**config.mk**
```make
export PLATFORM = asap7
export DESIGN_NAME = digest_output_serializer_flat
export DESIGN_NICKNAME = d
export VERILOG_FILES = /design/src/rtl/digest_output_serializer_if.sv /design/src/rtl/digest_output_serializer.sv /design/src/flat_wrapper.sv
export SDC_FILE = /design/constraint.sdc
export NUM_CORES = 1
export LEC_CHECK = 0
export BUFFER_PORTS_ARGS = -buffer_cell BUFx4_ASAP7_75t_R
export CORE_MARGIN = 0.75
export CORE_UTILIZATION = 57
export CORNER = BC
export CTS_CLUSTER_SIZE = 40
export DETAILED_ROUTE_END_ITERATION = 7
export PLACE_DENSITY = 0.8
export REMOVE_ABC_BUFFERS = 1
export SLEW_MARGIN = 5
export SYNTH_ARGS = -nofsm -noshare
export SYNTH_HDL_FRONTEND = slang
export SYNTH_SLANG_ARGS = --single-unit
```
**constraint.sdc**
```tcl
# times in ps, capacitances in fF
create_clock -name clk -period 260 [get_ports clk]
set_input_delay 26 -clock clk [delete_from_list [all_inputs] [get_ports clk]]
set_output_delay 26 -clock clk [all_outputs]
set_load 1 [all_outputs]
```
**src/rtl/digest_output_serializer_if.sv**
```systemverilog
// Output stream bus of the digest serializer: one WORD_W word per valid/ready transfer.
// The last word of a digest is flagged with out_last.
interface digest_output_serializer_if #(
   parameter int WORD_W = 32
);
   logic              out_valid;
   logic              out_ready;
   logic              out_last;
   logic [WORD_W-1:0] out_data;

   modport master (
      output out_valid,
      output out_last,
      output out_data,
      input  out_ready
   );

   modport slave (
      input  out_valid,
      input  out_last,
      input  out_data,
      output out_ready
   );
endinterface

```
**src/rtl/digest_output_serializer.sv**
```systemverilog
// Snapshots a NUM_WORDS*WORD_W digest on start and streams it out MSW (H0) first over
// a valid/ready bus; pulses done once the final word has been accepted.
module digest_output_serializer #(
   parameter int WORD_W    = 32,
   parameter int NUM_WORDS = 8
) (
   input  logic                        clk,
   input  logic                        reset_n,
   input  logic                        start,
   input  logic                        abort,
   input  logic [WORD_W*NUM_WORDS-1:0] digest_in,
   output logic                        busy,
   output logic                        done,
   digest_output_serializer_if.master  out_bus
);
   localparam int DIGEST_W = WORD_W * NUM_WORDS;
   localparam int IDX_W    = (NUM_WORDS > 1) ? $clog2(NUM_WORDS) : 1;
   localparam logic [IDX_W-1:0] LAST_IDX = IDX_W'(NUM_WORDS - 1);

   localparam logic [1:0] ST_IDLE = 2'd0;
   localparam logic [1:0] ST_SEND = 2'd1;
   localparam logic [1:0] ST_DONE = 2'd2;

   logic [1:0]          r_state;
   logic [DIGEST_W-1:0] r_shadow;
   logic [IDX_W-1:0]    r_idx;
   logic [WORD_W-1:0]   r_out_data;
   logic                r_out_valid;
   logic                r_busy;
   logic                r_done;

   logic [WORD_W-1:0]   w_words [NUM_WORDS];
   logic [IDX_W-1:0]    w_next_idx;
   logic                w_transfer;
   logic                w_last;

   // Word 0 is the most significant slice of the digest (big-endian order).
   for (genvar g = 0; g < NUM_WORDS; g++) begin : g_word
      assign w_words[g] = r_shadow[DIGEST_W-1-WORD_W*g -: WORD_W];
   end

   assign w_next_idx = r_idx + 1'b1;
   assign w_transfer = r_out_valid & out_bus.out_ready;
   assign w_last     = (r_state == ST_SEND) && (r_idx == LAST_IDX);

   // out_data is loaded one word ahead from the shadow, so out_ready never reaches
   // out_data/out_valid combinationally.
   always_ff @(posedge clk or negedge reset_n) begin
      // NOTE: every register here uses <=, so all of them update from the same pre-edge
      // values and the branch order below cannot create read-after-write races.
      if (!reset_n) begin
         // NOTE: the shadow is plain flops rather than a memory, so it is cleared with
         // the rest of the state; a RAM-based snapshot would be left out of reset.
         r_state     <= ST_IDLE;
         r_shadow    <= '0;
         r_idx       <= '0;
         r_out_data  <= '0;
         r_out_valid <= 1'b0;
         r_busy      <= 1'b0;
         r_done      <= 1'b0;
      end else begin
         r_done <= 1'b0;
         case (r_state)
            ST_IDLE: begin
               if (start) begin
                  r_state     <= ST_SEND;
                  r_shadow    <= digest_in;
                  r_idx       <= '0;
                  r_out_data  <= digest_in[DIGEST_W-1 -: WORD_W];
                  r_out_valid <= 1'b1;
                  r_busy      <= 1'b1;
               end
            end

            ST_SEND: begin
               if (abort) begin
                  r_state     <= ST_IDLE;
                  r_out_valid <= 1'b0;
                  r_busy      <= 1'b0;
               end else if (w_transfer) begin
                  if (r_idx == LAST_IDX) begin
                     r_state     <= ST_DONE;
                     r_out_valid <= 1'b0;
                     r_done      <= 1'b1;
                  end else begin
                     r_idx      <= w_next_idx;
                     r_out_data <= w_words[w_next_idx];
                  end
               end
            end

            ST_DONE: begin
               // start here is deliberately dropped; capture happens only from IDLE.
               r_state <= ST_IDLE;
               r_busy  <= 1'b0;
            end

            default: begin
               r_state     <= ST_IDLE;
               r_out_valid <= 1'b0;
               r_busy      <= 1'b0;
            end
         endcase
      end
   end

   assign out_bus.out_valid = r_out_valid;
   assign out_bus.out_data  = r_out_data;
   assign out_bus.out_last  = w_last;
   assign busy              = r_busy;
   assign done              = r_done;
endmodule

```
**src/flat_wrapper.sv**
```systemverilog
// flat-port wrapper written by rule: the top's interface ports become plain ports
module digest_output_serializer_flat 
#(
   parameter int WORD_W    = 32,
   parameter int NUM_WORDS = 8
)
  (clk, reset_n, start, abort, digest_in, busy, done, out_bus_out_valid, out_bus_out_last, out_bus_out_data, out_bus_out_ready);
  digest_output_serializer_if #(.WORD_W(WORD_W)) out_bus_i ();
  input  logic clk;
  input  logic reset_n;
  input  logic start;
  input  logic abort;
  input  logic [WORD_W*NUM_WORDS-1:0] digest_in;
  output logic busy;
  output logic done;
  output wire logic [$bits(out_bus_i.out_valid)-1:0] out_bus_out_valid;
  output wire logic [$bits(out_bus_i.out_last)-1:0] out_bus_out_last;
  output wire logic [$bits(out_bus_i.out_data)-1:0] out_bus_out_data;
  input wire logic [$bits(out_bus_i.out_ready)-1:0] out_bus_out_ready;
  assign out_bus_out_valid = out_bus_i.out_valid;
  assign out_bus_out_last = out_bus_i.out_last;
  assign out_bus_out_data = out_bus_i.out_data;
  assign out_bus_i.out_ready = out_bus_out_ready;
  digest_output_serializer #(.WORD_W(WORD_W), .NUM_WORDS(NUM_WORDS)) u_core (.clk(clk), .reset_n(reset_n), .start(start), .abort(abort), .digest_in(digest_in), .busy(busy), .done(done), .out_bus(out_bus_i));
endmodule
```
**asap7_excerpts/config.mk**
```make
# From asap7/config.mk (excerpt)
# A value set with ?= is a default, which the design's own settings replace.
export DONT_USE_CELLS          = *x1p*_ASAP7* *xp*_ASAP7*
export DONT_USE_CELLS          += SDF* ICG*
export IO_PLACER_H             ?= M4
export IO_PLACER_V             ?= M5
export PLACE_DENSITY ?= 0.60
export MIN_ROUTING_LAYER       ?= M2
export MIN_CLK_ROUTING_LAYER   ?= M4
export MAX_ROUTING_LAYER       ?= M7
```
**asap7_excerpts/tech.lef**
```lef
# From asap7/lef/asap7_tech_1x_201209.lef (excerpt)
LAYER M1
  TYPE ROUTING ;
  DIRECTION VERTICAL ;
  PITCH 0.036 ;
  WIDTH 0.018 ;
END M1
LAYER M2
  TYPE ROUTING ;
  DIRECTION HORIZONTAL ;
  WIDTH 0.018 ;
  PITCH 0.045 0.036 ;
END M2
LAYER M3
  TYPE ROUTING ;
  DIRECTION VERTICAL ;
  PITCH 0.036 ;
  WIDTH 0.018 ;
END M3
LAYER M4
  TYPE ROUTING ;
  DIRECTION HORIZONTAL ;
  PITCH 0.048 ;
  WIDTH 0.024 ;
END M4
LAYER M5
  TYPE ROUTING ;
  DIRECTION VERTICAL ;
  PITCH 0.048 ;
  WIDTH 0.024 ;
END M5
LAYER M6
  TYPE ROUTING ;
  DIRECTION HORIZONTAL ;
  PITCH 0.064 ;
  WIDTH 0.032 ;
END M6
LAYER M7
  TYPE ROUTING ;
  DIRECTION VERTICAL ;
  PITCH 0.064 ;
  WIDTH 0.032 ;
  TYPE ROUTING ;
  DIRECTION VERTICAL ;
END M7
# From asap7/lef/asap7sc7p5t_28_R_1x_220121a.lef (excerpt)
SITE asap7sc7p5t
  CLASS CORE ;
  SIZE 0.054 BY 0.270 ;
END asap7sc7p5t
```
**asap7_excerpts/setRC.tcl**
```tcl
# From asap7/setRC.tcl (excerpt)
# Resistance in kohm and capacitance in fF, per um of wire. Final timing uses extracted values instead.
set_layer_rc -layer M2 -resistance 4.62311E-02 -capacitance 1.84542E-01
set_layer_rc -layer M3 -resistance 3.63251E-02 -capacitance 1.53955E-01
set_layer_rc -layer M4 -resistance 2.03083E-02 -capacitance 1.89434E-01
set_layer_rc -layer M5 -resistance 1.93005E-02 -capacitance 1.71593E-01
set_layer_rc -layer M6 -resistance 1.18619E-02 -capacitance 1.76146E-01
set_layer_rc -layer M7 -resistance 1.25311E-02 -capacitance 1.47030E-01
set_wire_rc -signal -resistance 3.23151E-02 -capacitance 1.73323E-01
set_wire_rc -clock -resistance 5.13971E-02 -capacitance 1.44549E-01
```
**asap7_excerpts/cells.lib**
```liberty
/* An excerpt, not the whole library; the values are those that the flow read. Cells: for some kinds
   of gate, the type with the most instances after synthesis. Some cells of the worst setup path
   after layout are included. Some of that path's arcs have their delay table, with only the index
   points near the path's slews and loads. Units and nominal conditions, the same in each file, are
   given once. Everything else is left out. */
/* asap7/lib/NLDM/asap7sc7p5t_AO_RVT_FF_nldm_211120.lib.gz */
library (asap7sc7p5t_AO_RVT_FF_nldm_211120) {
  delay_model : table_lookup;
  capacitive_load_unit (1,ff);
  leakage_power_unit : "1pW";
  time_unit : "1ps";
  voltage_unit : "1V";
  nom_temperature : 0;
  nom_voltage : 0.77;
  operating_conditions (PVT_0P77V_0C) {
    process : 1;
    temperature : 0;
    voltage : 0.77;
  }
  cell (AO21x1_ASAP7_75t_R) {
    area : 0.08748;
    leakage_power () {
      value : 82.0151;
    }
    pin (Y) {
      direction : output;
      function : "(A1 * A2) + (B)";
    }
    pin (A1) {
      direction : input;
      capacitance : 0.620008;
    }
    pin (A2) {
      direction : input;
      capacitance : 0.634173;
    }
    pin (B) {
      direction : input;
      capacitance : 0.634463;
    }
  }
}
/* asap7/lib/NLDM/asap7sc7p5t_INVBUF_RVT_FF_nldm_220122.lib.gz */
library (asap7sc7p5t_INVBUF_RVT_FF_nldm_211120) {
  lu_table_template (delay_template_7x7_x1) {
    variable_1 : input_net_transition;
    variable_2 : total_output_net_capacitance;
  }
  cell (BUFx6f_ASAP7_75t_R) {
    area : 0.1458;
    pin (Y) {
      direction : output;
      function : "A";
      timing () {
        related_pin : "A";
        timing_sense : positive_unate;
        timing_type : combinational;
        cell_fall (delay_template_7x7_x1) {
          index_1 ("20, 40, 80, 160");
          index_2 ("5.76, 11.52, 23.04, 46.08, 92.16");
          values ( \
            "18.0847, 20.795, 25.6444, 34.9128, 53.1437", \
            "22.59, 25.426, 30.38, 39.6808, 57.9089", \
            "28.9333, 31.9833, 37.1106, 46.4456, 64.7215", \
            "37.8226, 41.1084, 46.4533, 55.8543, 74.0139" \
          );
        }
      }
    }
    pin (A) {
      direction : input;
      capacitance : 1.33316;
    }
  }
  cell (INVx1_ASAP7_75t_R) {
    area : 0.04374;
    leakage_power () {
      value : 32.6162;
    }
    pin (Y) {
      direction : output;
      function : "!A";
    }
    pin (A) {
      direction : input;
      capacitance : 0.683716;
    }
  }
}
/* asap7/lib/NLDM/asap7sc7p5t_SIMPLE_RVT_FF_nldm_211120.lib.gz */
library (asap7sc7p5t_SIMPLE_RVT_FF_nldm_250407) {
  lu_table_template (delay_template_7x7) {
    variable_1 : input_net_transition;
    variable_2 : total_output_net_capacitance;
  }
  cell (AND3x4_ASAP7_75t_R) {
    area : 0.20412;
    pin (Y) {
      direction : output;
      function : "(A * B * C)";
      timing () {
        related_pin : "A";
        timing_sense : positive_unate;
        timing_type : combinational;
        cell_fall (delay_template_7x7) {
          index_1 ("40, 80");
          index_2 ("23.04, 46.08");
          values ( \
            "41.593, 55.2894", \
            "50.0237, 63.8802" \
          );
        }
      }
    }
    pin (A) {
      direction : input;
      capacitance : 1.08526;
    }
    pin (B) {
      direction : input;
      capacitance : 1.04071;
    }
    pin (C) {
      direction : input;
      capacitance : 1.07619;
    }
  }
  cell (NAND2x1_ASAP7_75t_R) {
    area : 0.08748;
    cell_leakage_power : 73.0228;
    leakage_power () {
      value : 73.0228;
    }
    pin (Y) {
      direction : output;
      function : "(!A) + (!B)";
    }
    pin (A) {
      direction : input;
      capacitance : 1.07898;
    }
    pin (B) {
      direction : input;
      capacitance : 1.08055;
    }
  }
  cell (NOR2x1_ASAP7_75t_R) {
    area : 0.08748;
    cell_leakage_power : 45.8729;
    leakage_power () {
      value : 45.8729;
    }
    pin (Y) {
      direction : output;
      function : "(!A * !B)";
      timing () {
        related_pin : "B";
        timing_sense : negative_unate;
        timing_type : combinational;
        cell_rise (delay_template_7x7) {
          index_1 ("5, 10, 20");
          index_2 ("0.72, 1.44");
          values ( \
            "5.97304, 7.93538", \
            "7.35075, 9.4301", \
            "9.11875, 11.9025" \
          );
        }
      }
    }
    pin (A) {
      direction : input;
      capacitance : 1.08944;
    }
    pin (B) {
      direction : input;
      capacitance : 1.10419;
    }
  }
}
/* asap7/lib/NLDM/asap7sc7p5t_SEQ_RVT_FF_nldm_220123.lib */
library (asap7sc7p5t_SEQ_RVT_FF_nldm_220123) {
  lu_table_template (delay_template_7x7) {
    variable_1 : input_net_transition;
    variable_2 : total_output_net_capacitance;
  }
  cell (DFFASRHQNx1_ASAP7_75t_R) {
    area : 0.37908;
    leakage_power () {
      value : 190.671;
    }
    pin (QN) {
      direction : output;
      function : "IQN";
      timing () {
        related_pin : "CLK";
        timing_sense : non_unate;
        timing_type : rising_edge;
        cell_fall (delay_template_7x7) {
          index_1 ("10, 20");
          index_2 ("5.76, 11.52");
          values ( \
            "57.9249, 73.4601", \
            "60.73, 76.2625" \
          );
        }
      }
    }
    pin (CLK) {
      direction : input;
      capacitance : 0.503152;
    }
    pin (D) {
      direction : input;
      capacitance : 0.623429;
    }
    pin (RESETN) {
      direction : input;
      capacitance : 0.802909;
    }
    pin (SETN) {
      direction : input;
      capacitance : 1.16446;
    }
    ff (IQN,IQNN) {
      clear : "!SETN";
      clocked_on : "CLK";
      next_state : "!D";
      preset : "!RESETN";
    }
  }
}
```
# --- Cells and area after synthesis, for the excerpt's cell types ---
synth_cell_usage:
  columns: ["lib_cell", "count", "area_um2"]
  rows:
  - ["AO21x1", 322, 28.169]
  - ["DFFASRHQNx1", 296, 112.208]
  - ["NOR2x1", 192, 16.796]
  - ["INVx1", 105, 4.593]
  - ["NAND2x1", 100, 8.748]
  - ["BUFx6f", 6, 0.875]
  - ["other types (19)", 458, 46.350]
  - ["total", 1479, 217.738]

# --- Worst setup path after layout, arc by arc ---
# With extracted wires. A load is pins plus wire; the timer also models wire resistance, so a delay can differ from the table's value at that load.
layout_path_start:
  kind: "register to register"
  launch_clk_at_ps: 71.7
layout_path_arcs:
  columns: ["lib_cell", "pins", "edges", "wire_delay_in_ps", "input_transition_ps", "load_fF", "arc_delay_ps"]
  rows:
  - ["DFFASRHQNx1", "CLK->QN", "rise->fall", 0.0, 11.9, 8.65, 65.3]
  - ["AND3x4", "A->Y", "fall->fall", 1.8, 57.9, 40.12, 50.2]
  - ["BUFx6f", "A->Y", "fall->fall", 12.2, 71.3, 33.98, 33.2]
  - ["BUFx6f", "A->Y", "fall->fall", 15.4, 59.6, 6.56, 26.0]
  - ["NOR2x1", "B->Y", "fall->rise", 0.4, 11.0, 0.67, 7.4]
  - ["AO21x1", "B->Y", "rise->rise", 0.0, 10.1, 0.85, 12.2]
  - ["BUFx2", "A->Y", "rise->rise", 0.1, 8.4, 0.87, 13.0]
layout_path_end:
  t_arrival_ps: 308.9
  required_time_ps: 316.1
  setup_slack_ps: 7.2

==> run metrics <==
area grow syn2layout 49.2%; fin crit period 253 ps; CTS buffer count 35; Final Hold Fails 0; worst path bufs/invs 3; Die H 21.0 um; post-synthesis cell area 218 um^2; critical path launch point type flop; max incr delay on CP 65 ps; CTS tree done; fillers 1,321; Post-synth top cells AO21x1, DFFASRHQNx1, NOR2x1; maximum clock frequency 3.96 GHz; cell mode on critical path BUFx6f; first-pass GRT wire length 8910 um; max-capacitance violation count 0; clk_skew 5.85 ps; top cell family by delay on the critical path buffers and inverters; Hold/Removal Path Class in -> reg; worst hold slack 4.39 ps; Total GRT Usage 15.7%; nets@finish 3,019; drt via density 6.94; pin count of the biggest net entering global routing 79; nature of the critical path endpoint flop; Sink Count 296; FF-to-FF Start u_core.r_state[1]$_DFFE_PN0P_; DRC viols 0; Detailed Routing Iterations Pass 1 4; crit-path cells AND3x4 -> BUFx6f -> BUFx6f -> NOR2x1 -> AO21x1 -> BUFx2; Synth top area share 51.5%; Synth Flop Type DFFASRHQNx1; DP Worst Slack 35.8 ps; hold depth 4; critical path depth 6; R2R Setup Slk 7 ps; RSZ-0062 raised after global routing false; Finished Layout Cells 2,925; final worst path period share 97.2%; FF-to-FF path depth 6; synthesized area per cell 0.147 um^2; DIE AREA 443 um^2; Peak VDD IR 8.95 mV; final setup fails 0; slowest CP cell DFFASRHQNx1; I/O Pins 297; Post-Place Cells 2,150; number of global-route vias before repair 17,431; largest cells by area after synthesis DFFASRHQNx1, AO21x1, NOR2x1; worst endpoint required time 316 ps; async set-reset flop share out of synthesis 100%; Critical Path End u_core.r_shadow[222]$_DFFE_PN0P_; # rows 72; status finished, final reports clean; synthesis warning total 1; Mapped Cells 1,479; global placer's final weighted congestion 0.574; GRT overflow 0; PD cells 24,600 nW/um^2; Clock transition at path regs 12 ps; register bit total from synthesis 296; top-count cell post-synth AO21x1; Slew @ Worst Pin 155 ps; Leakage 165 nW; CP arrival 309 ps; Cell variety after synth 25; clock latency on the worst-skew pair 74 ps; share of cells above drive strength 1 50.3%; final worst slack 7.21 ps; Seq/Total Area, Yosys 51.5%; Worst Path Max Fanout 35; H-tree levels 2; WL/cell 2.24 um; Initial DRC Count 548; Slew HR 51.5%; via count 20,301; CTS root buffer BUFx4; Final Total Pwr 0.00798 W; CP startpoint u_core.r_state[1]$_DFFE_PN0P_; critical path class reg -> reg; n_diodes 0; final WL 6560 um; capture point of the worst reg-to-reg path u_core.r_shadow[222]$_DFFE_PN0P_; Initial Util 57.5%; antenna-violating nets left 0; largest area contributor in the netlist DFFASRHQNx1; clk buf depth 3; # port buffers 296; final core occ 85.7%; Max Transition Viols Final 0; Die Wd 21.0 um; core area 379 um^2; Final HPWL DP 3330 um
[worst min path at each step]
stage	slack, ps	from	to
floorplan	9	reset_n	u_core.busy$_DFFE_PN0P_
global placement	39	reset_n	u_core.r_shadow[129]$_DFFE_PN0P_
detailed placement	39	reset_n	u_core.r_shadow[129]$_DFFE_PN0P_
CTS	-29	digest_in[42]	u_core.r_shadow[42]$_DFFE_PN0P_
global route	0.6	start	u_core.busy$_DFFE_PN0P_
finish	4	start	u_core.busy$_DFFE_PN0P_
[cell type report]
cell class                      count  area (um^2)  area share, %
Clock buffer                       60         9.49           2.92
Inverter                          106         4.68           1.44
Multi-Input combinational cell    957         91.4           28.1
Sequential cell                   296          112           34.5
Tap cell                          144         4.20           1.29
Tie cell                          296         12.9           3.99
Timing Repair Buffer             1066         90.0           27.7
[registers in the layout, summed over array words and instances, names as in the netlist]
name                      flops
u_core.busy                   1
u_core.done                   1
u_core.out_bus.out_data      32
u_core.out_bus.out_valid      1
u_core.r_idx                  3
u_core.r_shadow             256
u_core.r_state                2
[timing repair]
action / 4_1_cts / 5_1_grt
setup buffers: 0 / 0
endpoints found under the hold margin: 371 / 146
hold buffers: 445 / 270
[cell usage in the layout, fill, tap and decap left out, types with 37 or more instances in the layout]
master and count:
AO21x1 322, NOR2x1 192, OA21x2 37, OAI21x1 63, OA211x2 64, TIEHIx1 296, NAND2x1 99, INVx1 104
BUFx2 722, AND2x2 70, BUFx8 45, DFFASRHQNx1 296, OR2x2 63, BUFx4 300
[where the power goes]
| part | switching (W) | internal [W] | total [W] |
|---|---|---|---|
| clock | 0.000626 | 0.000919 | 0.00155 |
| combinational | 0.00175 | 0.00209 | 0.00385 |
| sequential | 0.000397 | 0.00219 | 0.00259 |
| total | 0.00278 | 0.00520 | 0.00798 |
[worst min-delay path, cell delays in order]
cell and delay [ps]:
BUFx2 10, BUFx4 18, AND2x2 16, OA21x2 16
[kinds of logic after synthesis]
kind of cell	Yosys count	synth area share (%)
AO/OA/AOI/OAI	524	24.4
buffers and inverters	225	6.56
other	1	0.0201
AND/OR/NAND/NOR	433	17.5
flip-flops	296	51.5
[through the flow]
stage	TNS, ps	area, um^2
2_1_floorplan	-264534	221
3_3_place_gp	0	263
3_5_place_dp	0	263
4_1_cts	0	305
5_1_grt	0	325
6_report	0	325
[layer usage]
layer	track usage (%)	up-vias	routed length, um
M1	-	7188	-
M2	35.2	10571	1780
M3	33.9	2199	3490
M4	4.10	334	1020
M5	3.69	7	265
M6	0	2	6
M7	0	-	2
Note: power is estimated with default switching activity, not from simulation.
